--- src/rtl/spi_frame_ctrl.sv ---
// Frame controller behind the SPI byte receiver: one opcode per chip-select
// frame, driving pixel-RAM writes, the config byte and LED refresh requests.
module spi_frame_ctrl #(
    parameter int ADDR_WIDTH = 10
) (
    input  logic                  clk_i,
    input  logic                  rst_i,
    input  logic                  spi_cs_n_i,
    input  logic                  byte_vld_i,
    input  logic [7:0]            byte_data_i,
    input  logic                  busy_i,
    output logic                  ram_wr_en_o,
    output logic [ADDR_WIDTH-1:0] ram_wr_addr_o,
    output logic [7:0]            ram_wr_data_o,
    output logic [7:0]            cfg_o,
    output logic                  refresh_o,
    output logic [7:0]            err_cnt_o
);

    localparam logic [7:0] OP_CONF    = 8'h2A;
    localparam logic [7:0] OP_ADDR    = 8'h2B;
    localparam logic [7:0] OP_DATA    = 8'h2C;
    localparam logic [7:0] OP_REFRESH = 8'h2D;

    typedef enum logic [2:0] {
        S_IDLE,
        S_CONF,
        S_ADDR_H,
        S_ADDR_L,
        S_DATA,
        S_IGNORE
    } state_t;

    state_t                state;
    logic [ADDR_WIDTH-1:0] ptr;
    logic [7:0]            addr_hi;
    logic                  ref_pend;
    logic                  fire;
    logic [15:0]           addr_full;

    // The pulse depends on busy_i in the same cycle, so it is decoded from
    // the pending flag rather than registered; pending clears as it fires.
    assign fire      = ref_pend & ~busy_i;
    assign refresh_o = fire;
    assign addr_full = {addr_hi, byte_data_i};

    always_ff @(posedge clk_i) begin
        if (rst_i) begin
            state         <= S_IDLE;
            ptr           <= '0;
            addr_hi       <= '0;
            ref_pend      <= 1'b0;
            ram_wr_en_o   <= 1'b0;
            ram_wr_addr_o <= '0;
            ram_wr_data_o <= '0;
            cfg_o         <= '0;
            err_cnt_o     <= '0;
        end else begin
            ram_wr_en_o <= 1'b0;
            if (fire)
                ref_pend <= 1'b0;

            if (spi_cs_n_i) begin
                state <= S_IDLE;
            end else if (byte_vld_i) begin
                case (state)
                    S_IDLE: begin
                        case (byte_data_i)
                            OP_CONF: state <= S_CONF;
                            OP_ADDR: state <= S_ADDR_H;
                            OP_DATA: state <= S_DATA;
                            OP_REFRESH: begin
                                state <= S_IGNORE;
                                // a request while one is pending (even one firing now) merges into it
                                if (!ref_pend)
                                    ref_pend <= 1'b1;
                            end
                            default: begin
                                state <= S_IGNORE;
                                if (err_cnt_o != 8'hFF)
                                    err_cnt_o <= err_cnt_o + 8'd1;
                            end
                        endcase
                    end
                    S_CONF: begin
                        cfg_o <= byte_data_i;
                        state <= S_IGNORE;
                    end
                    S_ADDR_H: begin
                        addr_hi <= byte_data_i;
                        state   <= S_ADDR_L;
                    end
                    S_ADDR_L: begin
                        ptr   <= addr_full[ADDR_WIDTH-1:0];
                        state <= S_IGNORE;
                    end
                    S_DATA: begin
                        ram_wr_en_o   <= 1'b1;
                        ram_wr_addr_o <= ptr;
                        ram_wr_data_o <= byte_data_i;
                        ptr           <= ptr + ADDR_WIDTH'(1);
                    end
                    default: state <= S_IGNORE;
                endcase
            end
        end
    end

endmodule

--- config.mk ---
export PLATFORM = ihp-sg13g2
export DESIGN_NAME = spi_frame_ctrl
export DESIGN_NICKNAME = d
export VERILOG_FILES = /design/src/rtl/spi_frame_ctrl.sv
export SDC_FILE = /design/constraint.sdc
export NUM_CORES = 1
export LEC_CHECK = 0
export BUFFER_PORTS_ARGS = -buffer_cell sg13g2_buf_2
export CORE_MARGIN = 30
export CORE_UTILIZATION = 50
export DETAILED_ROUTE_END_ITERATION = 6
export GPL_TIMING_DRIVEN = 1
export PLACE_DENSITY = 0.74
export RECOVER_POWER = 50
export SYNTH_ARGS = -nofsm -noshare
export SYNTH_HDL_FRONTEND = slang
export SYNTH_SLANG_ARGS = --single-unit
--- constraint.sdc ---
create_clock -name clk_i -period 2.72 [get_ports clk_i]
set_clock_uncertainty 0.2 [all_clocks]
set_input_delay 0.68 -clock clk_i [delete_from_list [all_inputs] [get_ports clk_i]]
set_output_delay 0.68 -clock clk_i [all_outputs]
set_load 0.03 [all_outputs]
Word level (Yosys, flattened, before mapping)
Cells that the tools add are included.
Word-level totals
  output and inout port bits: 36
  input port bits: 13
  register bits after elaboration: 51
Cells by class
  reduce and logical (&&, ||, !) cells: 11
  $add $sub $neg: 2
  muxes and demuxes: 10
  eq/ne operators: 9
  bitwise gates (word level): 6
Operators with widths (number)
  == test 8 x 6 -> 1 bit, second input constant: 4
  case mux 10 bit (2 select lines): 1
  case mux 3 bit (3 select lines): 2
  AND reduction 3 bit: 4
  adder 10 x 1 -> 10 bit, second input constant: 1
  adder 8 x 1 -> 8 bit, second input constant: 1
  != test 8 bit, second input constant: 1
  two-way mux 1 bit: 7
  == test 3 x 2 -> 1 bit, second input constant: 2
  inverter 1 bit: 5
  AND reduction 5 bit: 1
  OR reduction 4 bit: 1
  == test 3 x 1 -> 1 bit, second input constant: 1
  == test 3 bit, second input constant: 1
  zero test 3 bit: 1
  OR reduction 3 bit: 1
  AND reduction 2 bit: 1
  nonzero test 2 bit: 1
  OR reduction 2 bit: 1
  bitwise AND 1 bit: 1

Logic depth before layout (Yosys ltp)
Gate-level depths: netlist of run 1.
  word-level depth: 8
  mapped depth: 8
  mapped depth without buffers: 5

Worst setup path after synthesis of run 1
Ideal clock, no wire load.
  path kind: input to output
  start point: input port busy_i
  end point: output port refresh_o
  stages: 1
  data arrival time: 0.878 ns
  slack: 0.962 ns
  buffers on the path: 0
  path through: nor2b_1
Between the ends
  cells in the longest elaborated chain, start to end: 2
RTL lines
  start: declaration: line 11  | input logic busy_i,
  inverter 1 bit: line 43  | assign fire = ref_pend & ~busy_i;
  bitwise AND 1 bit: line 43
  end: declaration: line 16  | output logic refresh_o,
Every way passes these cells.

Worst setup path in the final report of run 1
  start point: input port byte_vld_i
  end point: register err_cnt_o[6]
Between the ends
  cells in the longest elaborated chain, start to end: 1
RTL lines
  start: declaration: line 9  | input logic byte_vld_i,
  AND reduction 5 bit (no source line)
  end signal: assignment: line 81  | err_cnt_o <= err_cnt_o + 8'd1;
  end: declaration: line 17  | output logic [7:0] err_cnt_o
Every way passes these cells.
A chain may end at the register's enable or synchronous reset.

==> impl_metrics.env, run 1 <==
export IMPL_status="completed"
export IMPL_syn_avg_cell_area_um2=16.1
export IMPL_cts_resized=0
export IMPL_start_util=0.517
export IMPL_worstPathRequired_ps=2610
export IMPL_power_switching_uw=219
export IMPL_via_count=2294
export IMPL_tritoncts="built"
export IMPL_antenna_left=0
export IMPL_p_leak_uw=0.232
export IMPL_holdCritPathClass="flip-flop to flip-flop"
export IMPL_dp_hpwl_mm=7.58
export IMPL_nWellTaps=0
export IMPL_metal2_length_mm=5.29
export IMPL_grt_pass1_vias=2256
export IMPL_end_kind="flip-flop"
export IMPL_slowest_stage="nand3b_1"
export IMPL_period_share=0.724
export IMPL_r2r_slack_ps=1070
export IMPL_pwr_share_clk=0.211
export IMPL_yosysUniqueCellTypes=31
export IMPL_cts_setup_buffers=0
export IMPL_clock_latency_ps=230
export IMPL_synth_top_area_share=0.527
export IMPL_drv_cap=0
export IMPL_dieArea_um2=24800
export IMPL_layout_drive_gt1_share=0.0756
export IMPL_layout_min_cycle_time_ps=1970
export IMPL_grt_max_degree=9
export IMPL_yosysMostFrequentCell="nand2_1"
export IMPL_coreArea_um2=9160
export IMPL_startpoint_type="input pin"
export IMPL_ys_ff_latch=51
export IMPL_layout_setup_ws_ps=751
export IMPL_power_density_nw_per_um2=247
export IMPL_die_h_um=157
export IMPL_drtIter0Drc=156
export IMPL_tightest_slew_ps=456
export IMPL_htree_levels=3
export IMPL_max_freq_ghz=0.508
export IMPL_n_antenna_cell=0
export IMPL_wl_per_cell_um=23.0
export IMPL_dr_wl_metal4_um=232
export IMPL_die_w_um=157
export IMPL_boundaryPins=49
export IMPL_critPathMaxFanout=7
export IMPL_finalSetupViolCount=0
export IMPL_total_power_uw=1390
export IMPL_clockBufferDepth=2
export IMPL_worstPathArrival_ps=1850
export IMPL_grt_antenna_before_repair=0
export IMPL_drv_fanout=0
export IMPL_row_count=25
export IMPL_grt_pass1_wl_mm=14.5
export IMPL_comb_power_share=0.050
export IMPL_hold_violations=0
export IMPL_timing_rr_end="ptr[6]$_SDFFE_PP0P_"
export IMPL_clk_pin_slew_worst_paths_ps=50
export IMPL_place_ws_ps=588
export IMPL_grt_overflow=0
export IMPL_syn_inst=295
export IMPL_switching_share=0.158
export IMPL_cpPeakStageDelay_ps=380
export IMPL_drt_wl_total_mm=9.41
export IMPL_place_congestion=0.502
export IMPL_synth_largest_area_cell="dfrbpq_1"
export IMPL_portBuffers=48
export IMPL_firstDrtPassIters=4
export IMPL_intPower_uw=1170
export IMPL_avgViaCountPerCell=5.60
export IMPL_drc=0
export IMPL_maxSlewViolCount=0
export IMPL_path_delay_family="simple AND/OR/NAND/NOR gates"
export IMPL_tns_ps=0
export IMPL_ys_seq_area_frac=0.527
export IMPL_whs_endpoint="ram_wr_addr_o[0]$_SDFFE_PP0P_"
export IMPL_synth_flop_cell="dfrbpq_1"
export IMPL_dr_wl_metal3_mm=3.90
export IMPL_yosysWarningCount=1
export IMPL_critical_path_buf_inv_count=1
export IMPL_hold_buffers=0
export IMPL_cts_inserted_buffers=9
export IMPL_seq_power_share=0.739
export IMPL_cp_cell_sequence="buf_1 > nand2b_1 > nand3b_1 > nor3_2 > nand3_1 > a221oi_1"
export IMPL_fillers=532
export IMPL_clock_sinks=51
export IMPL_synth_common_cells="nand2_1, dfrbpq_1, a21oi_1, nor2_1, o21ai_1"
export IMPL_num_nets_final=420
export IMPL_min_path_cells=2
export IMPL_area_growth_pct=18.5
export IMPL_finish_utilization=0.613
export IMPL_relSlewSlack=0.818
export IMPL_hold_start="ram_wr_addr_o[0]$_SDFFE_PP0P_"
export IMPL_root_buffer="buf_4"
export IMPL_syn_cell_area_um2=4740
export IMPL_r2r_cells=7
export IMPL_rsz0062_at_grt="no"
export IMPL_r2r_start="state[0]$_SDFFE_PP0P_"
export IMPL_critPathKind="input pin to flip-flop"
export IMPL_yosys_top_cells_area="dfrbpq_1, nand2_1, a21oi_1"
export IMPL_globalRouteTotalUtil=0.0529
export IMPL_ir_drop_uv=2260
cells by family after synthesis:
kind of cell / after synthesis / synth area share
AOI/OAI and AO/OA: 68 / 0.139
xor gates and xnor gates: 6 / 0.0184
buffers and inverters: 26 / 0.0402
DFF: 51 / 0.527
muxes: 4 / 0.0153
other: 1 / 0.00153
and+or+nand+nor: 139 / 0.259
worst max path at each step:
stage	slack [ps]	cells after the start	end	start
final	750	6	err_cnt_o[6]$_SDFFE_PP0P_	byte_vld_i
after detailed placement	590	6	err_cnt_o[6]$_SDFFE_PP0P_	spi_cs_n_i
after CTS	840	6	err_cnt_o[6]$_SDFFE_PP0P_	spi_cs_n_i
after global routing	690	6	err_cnt_o[6]$_SDFFE_PP0P_	byte_vld_i
after floorplan	960	1	refresh_o	busy_i
after global placement	670	6	err_cnt_o[6]$_SDFFE_PP0P_	spi_cs_n_i
registers in the layout, indices dropped and copies added, names as in the netlist:
| name | flops |
|---|---|
| cfg_o | 8 |
| ref_pend | 1 |
| err_cnt_o | 8 |
| ptr | 10 |
| ram_wr_addr_o | 10 |
| addr_hi | 2 |
| ram_wr_en_o | 1 |
| ram_wr_data_o | 8 |
| state | 3 |
per-stage QoR:
| stage | hold WS [ps] | cells | instance area (µm²) |
|---|---|---|---|
| after floorplan | 80.1 | 345 | 5100 |
| after global placement | 86.7 | 396 | 5540 |
| after detailed placement | 91.4 | 396 | 5540 |
| after CTS | 106 | 410 | 5690 |
| after global routing | 123 | 410 | 5610 |
| final | 102 | 410 | 5610 |
power groups by stage:
stage | combinational [µW] | clock (µW) | sequential, µW
CTS | 70.1 | 306 | 1020
floorplan | 40.9 | 0 | 1040
global placement | 68.7 | 0 | 1040
finish | 69.3 | 293 | 1030
detailed placement | 69.8 | 0 | 1040
global route | 77.4 | 333 | 1020
tightest hold or removal path, stage by stage, from the launching register on:
cell and delay (ps):
dfrbpq_1 180, nand2_1 30, a21oi_1 50
cells in the final DEF (no fill, tap or decap), types with 2 or more instances in the layout:
cell type,count
a21o_1,5
a21oi_1,44
a221oi_1,3
and2_1,4
and4_1,2
buf_1,49
buf_2,16
buf_4,9
dfrbpq_1,51
inv_1,17
mux2_1,4
nand2_1,59
nand2b_1,13
nand3_1,7
nand3b_1,2
nand4_1,7
nor2_1,18
nor2b_1,5
nor3_1,7
nor4_1,7
nor4_2,2
o21ai_1,15
or2_1,2
tiehi,51
xnor2_1,6
metal layers:
metal,part of all wire,track usage,vias up
Metal1,-,-,1222
Metal2,0.56,0.144,1018
Metal3,0.41,0.0757,54
Metal4,0.025,0,0
Metal5,0,0,-
cell type report:
cell class | instances | area (µm²) | area share
clock buffer | 9 | 131 | 0.0233
clock inverter | 5 | 27.2 | 0.00485
inverter | 12 | 65.3 | 0.0116
multi-input combinational | 217 | 2020 | 0.360
sequential | 51 | 2500 | 0.445
tie | 51 | 370 | 0.0659
timing repair buffer | 65 | 501 | 0.0892
(Power assumes the default switching activity.)
==> inputs of run 2 (changes only) <==
Settings changed: PLACE_DENSITY 0.74 to 0.77.
Clock period 2.72 ns to 1.6 ns, I/O delays scaled along.
==> run 2 against run 1 <==
Flip-flop and latch count did not move; cell area up 3.1%; clock-buffer cell count unchanged; clock power up 71%; hold slack worse by 3.2 ps; sequential share of layout area decreased by 1.3 points; non-clock buffer count increased by 15; global-route usage about the same; core utilization is 1.9 points higher; cell count grew 3.7%; combinational power is 85% higher; critical path depth rose by 1; critical path type is now flip-flop to flip-flop.
==> impl_metrics.env, run 2 (synthesis results as in run 1) <==
export IMPL_intPower_uw=1990
export IMPL_root_buffer="buf_4"
export IMPL_firstDrtPassIters=4
export IMPL_finalSetupViolCount=0
export IMPL_slowest_stage="dfrbpq_1"
export IMPL_ir_drop_uv=4210
export IMPL_design_area_um2=5790
export IMPL_row_count=25
export IMPL_comb_power_share=0.054
export IMPL_coreArea_um2=9160
export IMPL_cts_inserted_buffers=9
export IMPL_maxSlewViolCount=0
export IMPL_status="completed"
export IMPL_layout_drive_gt1_share=0.0847
export IMPL_drv_cap=0
export IMPL_portBuffers=48
export IMPL_fillers=513
export IMPL_drc=0
export IMPL_holdCritPathClass="flip-flop to flip-flop"
export IMPL_cts_resized=0
export IMPL_hold_violations=0
export IMPL_grt_overflow=0
export IMPL_period_share=0.900
export IMPL_multi_input_area_um2=2030
export IMPL_nWellTaps=0
export IMPL_hold_start="ram_wr_addr_o[4]$_SDFFE_PP0P_"
export IMPL_layout_min_cycle_time_ps=1440
export IMPL_boundaryPins=49
export IMPL_clock_latency_ps=240
export IMPL_area_growth_pct=22.1
export IMPL_cpPeakStageDelay_ps=230
export IMPL_num_nets_final=435
export IMPL_grt_max_degree=9
export IMPL_die_h_um=157
export IMPL_layout_common_cells="buf_1, nand2_1, dfrbpq_1, tiehi, a21oi_1"
export IMPL_cts_setup_buffers=0
export IMPL_place_congestion=0.478
export IMPL_tightest_slew_ps=303
export IMPL_critPathKind="flip-flop to flip-flop"
export IMPL_die_w_um=157
export IMPL_reg_largest_list="ptr: 10 flops, ram_wr_addr_o: 10 flops"
export IMPL_p_leak_uw=0.227
export IMPL_drv_fanout=0
export IMPL_power_density_nw_per_um2=410
export IMPL_end_kind="flip-flop"
export IMPL_wl_per_cell_um=22.3
export IMPL_worstPathRequired_ps=1490
export IMPL_tns_ps=0
export IMPL_htree_levels=3
export IMPL_n_antenna_cell=0
export IMPL_pwr_share_clk=0.211
export IMPL_critPathMaxFanout=7
export IMPL_clock_sinks=51
export IMPL_regArea_um2=2500
export IMPL_power_switching_uw=377
export IMPL_globalRouteTotalUtil=0.0529
export IMPL_seq_power_share=0.735
export IMPL_via_count=2308
export IMPL_max_freq_ghz=0.695
export IMPL_startpoint_type="flip-flop"
export IMPL_drt_wl_total_mm=9.46
export IMPL_hold_buffers=0
export IMPL_rsz0062_at_grt="no"
export IMPL_cp_cell_sequence="nor2_2 > buf_1 > nand3b_1 > buf_4 > nor3_2 > nand3_1 > a221oi_1"
export IMPL_start_util=0.517
export IMPL_switching_share=0.159
export IMPL_startpoint="state[0]$_SDFFE_PP0P_"
export IMPL_clk_pin_slew_worst_paths_ps=50
export IMPL_dp_hpwl_mm=7.68
export IMPL_dieArea_um2=24800
export IMPL_grt_pass1_wl_mm=14.6
export IMPL_grt_pass1_vias=2311
export IMPL_worstPathArrival_ps=1330
export IMPL_place_area_um2=5710
export IMPL_grt_antenna_before_repair=0
export IMPL_r2r_start="state[0]$_SDFFE_PP0P_"
export IMPL_drtIter0Drc=141
export IMPL_clockBufferDepth=2
export IMPL_relSlewSlack=0.879
export IMPL_avgViaCountPerCell=5.43
export IMPL_antenna_left=0
export IMPL_final_common_cell="buf_1"
export IMPL_tritoncts="built"
run 2: changes by cell type in the layout (fill, tap and decap cells not counted), sizes merged:
cell,change
buf,+15
run 2: per-layer routing:
metal | vias up | track usage | routed length (µm)
Metal4 | 5 | 0.000743 | 272
Metal5 | - | 0 | 20
Metal1 | 1255 | - | -
Metal2 | 999 | 0.140 | 5420
Metal3 | 49 | 0.0779 | 3750
run 2: stage by stage:
stage	setup WS, ps	power [µW]	instances	hold slack (ps)	util
6_report	161	2370	425	98.8	0.631
5_1_grt	75.6	2440	425	102	0.631
4_1_cts	174	2390	425	103	0.640
3_5_place_dp	-32.8	1900	411	89.4	0.623
3_3_place_gp	59.8	1890	411	87.8	0.623
2_1_floorplan	131	1840	345	80.1	-
run 2: critical path, delay by kind of cell, from the launching register on:
kind	cells	cell delay [ps]
and+or+nand+nor	4	460
buffers and inverters	2	240
DFF	1	230
AOI/OAI and AO/OA	1	170
run 2: final cells by class:
cell class,count,share of cell area
clock inverters,5,0.00470
tie cells,51,0.0640
repair buffers,80,0.115
flip-flops and latches,51,0.432
clock buffers,9,0.0226
multi-input cells,217,0.351
inverters,12,0.0113
run 2: path summary, 6_finish.rpt:
check / to / slack, ps / cells after the start
worst max-delay path: err_cnt_o[6]$_SDFFE_PP0P_ / 160 / 7
worst min-delay path: ram_wr_addr_o[4]$_SDFFE_PP0P_ / 100 / 2
worst max register to register: err_cnt_o[6]$_SDFFE_PP0P_ / 160 / 7
worst min register to register: ram_wr_addr_o[4]$_SDFFE_PP0P_ / 100 / 2
run 2: power by group through the flow:
stage	sequential (µW)	combinational (µW)	clock (µW)
6_report	1740	128	502
5_1_grt	1740	142	558
4_1_cts	1740	129	521
3_5_place_dp	1770	128	0
3_3_place_gp	1770	127	0
2_1_floorplan	1770	69.4	0
==> inputs of run 3 (changes only) <==
Settings changed: BUFFER_PORTS_ARGS -buffer_cell sg13g2_buf_2 to -buffer_cell sg13g2_buf_4, CTS_CLUSTER_DIAMETER set to 120.
==> run 3 against run 2 <==
Hold slack gained 0.79 ps; combinational power is essentially flat; critical path depth is the same; routed wire length grew 1.4%; first-iteration DRC count grew 19%; cell count shrank 0.71%; die area is the same; power shrank 0.11%; clock-buffer cell count is the same.
==> impl_metrics.env, run 3 (synthesis results as in run 1) <==
export IMPL_portBuffers=48
export IMPL_ir_drop_uv=3190
export IMPL_clock_sinks=51
export IMPL_regArea_um2=2500
export IMPL_cts_resized=0
export IMPL_power_density_nw_per_um2=408
export IMPL_root_buffer="buf_4"
export IMPL_area_growth_pct=22.4
export IMPL_place_congestion=0.477
export IMPL_n_antenna_cell=0
export IMPL_layout_common_cells="nand2_1, buf_1, dfrbpq_1, tiehi, a21oi_1"
export IMPL_hold_buffers=0
export IMPL_drtIter0Drc=168
export IMPL_maxSlewViolCount=0
export IMPL_finalSetupViolCount=0
export IMPL_r2r_start="state[0]$_SDFFE_PP0P_"
export IMPL_layout_min_cycle_time_ps=1480
export IMPL_metal2_usage=0.146
export IMPL_grt_busiest_layer="Metal2"
export IMPL_timing_rr_end="ptr[5]$_SDFFE_PP0P_"
export IMPL_die_w_um=157
export IMPL_cts_inserted_buffers=9
export IMPL_drt_wl_total_mm=9.60
export IMPL_htree_levels=3
export IMPL_dieArea_um2=24800
export IMPL_hold_start="ram_wr_addr_o[6]$_SDFFE_PP0P_"
export IMPL_end_kind="flip-flop"
export IMPL_critPathMaxFanout=7
export IMPL_r2r_slack_ps=120
export IMPL_wl_per_cell_um=22.7
export IMPL_use_metal3=0.0757
export IMPL_fillers=508
export IMPL_r2r_cells=7
export IMPL_globalRouteTotalUtil=0.0538
export IMPL_holdCritPathClass="flip-flop to flip-flop"
export IMPL_tns_ps=0
export IMPL_hold_violations=0
export IMPL_start_util=0.517
export IMPL_clk_pin_slew_worst_paths_ps=50
export IMPL_grt_max_degree=9
export IMPL_num_nets_final=432
export IMPL_coreArea_um2=9160
export IMPL_worstPathArrival_ps=1370
export IMPL_via_count=2328
export IMPL_die_h_um=157
export IMPL_layout_drive_gt1_share=0.0853
export IMPL_relSlewSlack=0.864
export IMPL_firstDrtPassIters=4
export IMPL_whs_endpoint="ram_wr_addr_o[6]$_SDFFE_PP0P_"
export IMPL_metal4_usage=0.00149
export IMPL_final_common_cell="nand2_1"
export IMPL_max_freq_ghz=0.675
export IMPL_total_power_uw=2370
export IMPL_grt_pass1_vias=2351
export IMPL_avgViaCountPerCell=5.52
export IMPL_clock_latency_ps=230
export IMPL_grt_overflow=0
export IMPL_drc=0
export IMPL_p_leak_uw=0.225
export IMPL_tightest_slew_ps=340
export IMPL_drv_cap=0
export IMPL_drv_fanout=0
export IMPL_critPathKind="input pin to flip-flop"
export IMPL_startpoint_type="input pin"
export IMPL_antenna_left=0
export IMPL_dp_hpwl_mm=7.83
export IMPL_min_path_cells=2
export IMPL_cts_setup_buffers=0
export IMPL_rsz0062_at_grt="no"
export IMPL_reg_largest_list="ptr: 10 flops, ram_wr_addr_o: 10 flops"
export IMPL_multi_input_area_um2=2030
export IMPL_status="completed"
export IMPL_grt_antenna_before_repair=0
export IMPL_nWellTaps=0
export IMPL_row_count=25
export IMPL_period_share=0.925
export IMPL_worstPathRequired_ps=1490
export IMPL_clockBufferDepth=2
export IMPL_tritoncts="built"
export IMPL_boundaryPins=49
export IMPL_grt_pass1_wl_mm=14.8
-- run 3: cell count changes in the layout (fill, tap and decap cells not counted) --
cell           delta
buf_8             -2
buf_2             -9
buf_1             -4
buf_4            +11
dlygate4sd2_1     +1
-- run 3: power breakdown --
group	switching, µW	internal [µW]
clock	279	217
combinational	83.3	47.2
sequential	8.97	1730
-- run 3: per-layer routing --
layer   vias up  wire length (µm)
Metal1     1246                 -
Metal2     1028              5420
Metal3       54              3800
Metal4        0               374
Metal5        -                 0
-- run 3: metrics by stage --
| stage | cells | utilization | instance area [µm²] | worst slack (ps) | hold slack [ps] |
|---|---|---|---|---|---|
| 4_1_cts | 422 | 0.663 | 6070 | 113 | 108 |
| 3_3_place_gp | 408 | 0.645 | 5910 | 47.3 | 90.0 |
| 2_1_floorplan | 345 | - | 5100 | 131 | 80.1 |
| 5_1_grt | 422 | 0.633 | 5800 | 5.15 | 116 |
| 3_5_place_dp | 408 | 0.645 | 5910 | 13.8 | 93.8 |
| 6_report | 422 | 0.633 | 5800 | 119 | 99.6 |
-- run 3: critical path, stage by stage --
cell           delay (ps)
dlygate4sd2_1         200
nand2b_2              100
nand3b_1               90
buf_2                 130
nor3_2                160
nand3_1               120
a221oi_1              170
-- run 3: cell type report --
cell class / count / area share
clock inverter: 5 / 0.00469
inverter: 12 / 0.0113
multi-input combinational: 217 / 0.350
timing repair buffer: 77 / 0.117
sequential: 51 / 0.431
tie: 51 / 0.0638
clock buffer: 9 / 0.0225
-- run 3: worst max path at each step --
stage                                from  slack (ps)  cells after the start                         to
CTS                 state[2]$_SDFFE_PP0P_         110                      6        ptr[5]$_SDFFE_PP0P_
floorplan                      spi_cs_n_i         130                      6  err_cnt_o[6]$_SDFFE_PP0P_
detailed placement         byte_data_i[4]          10                      7  err_cnt_o[3]$_SDFFE_PP0P_
global route                   spi_cs_n_i           5                      7      cfg_o[2]$_SDFFE_PP0P_
finish                         spi_cs_n_i         120                      7  err_cnt_o[6]$_SDFFE_PP0P_
global placement           byte_data_i[4]          50                      7  err_cnt_o[1]$_SDFFE_PP0P_
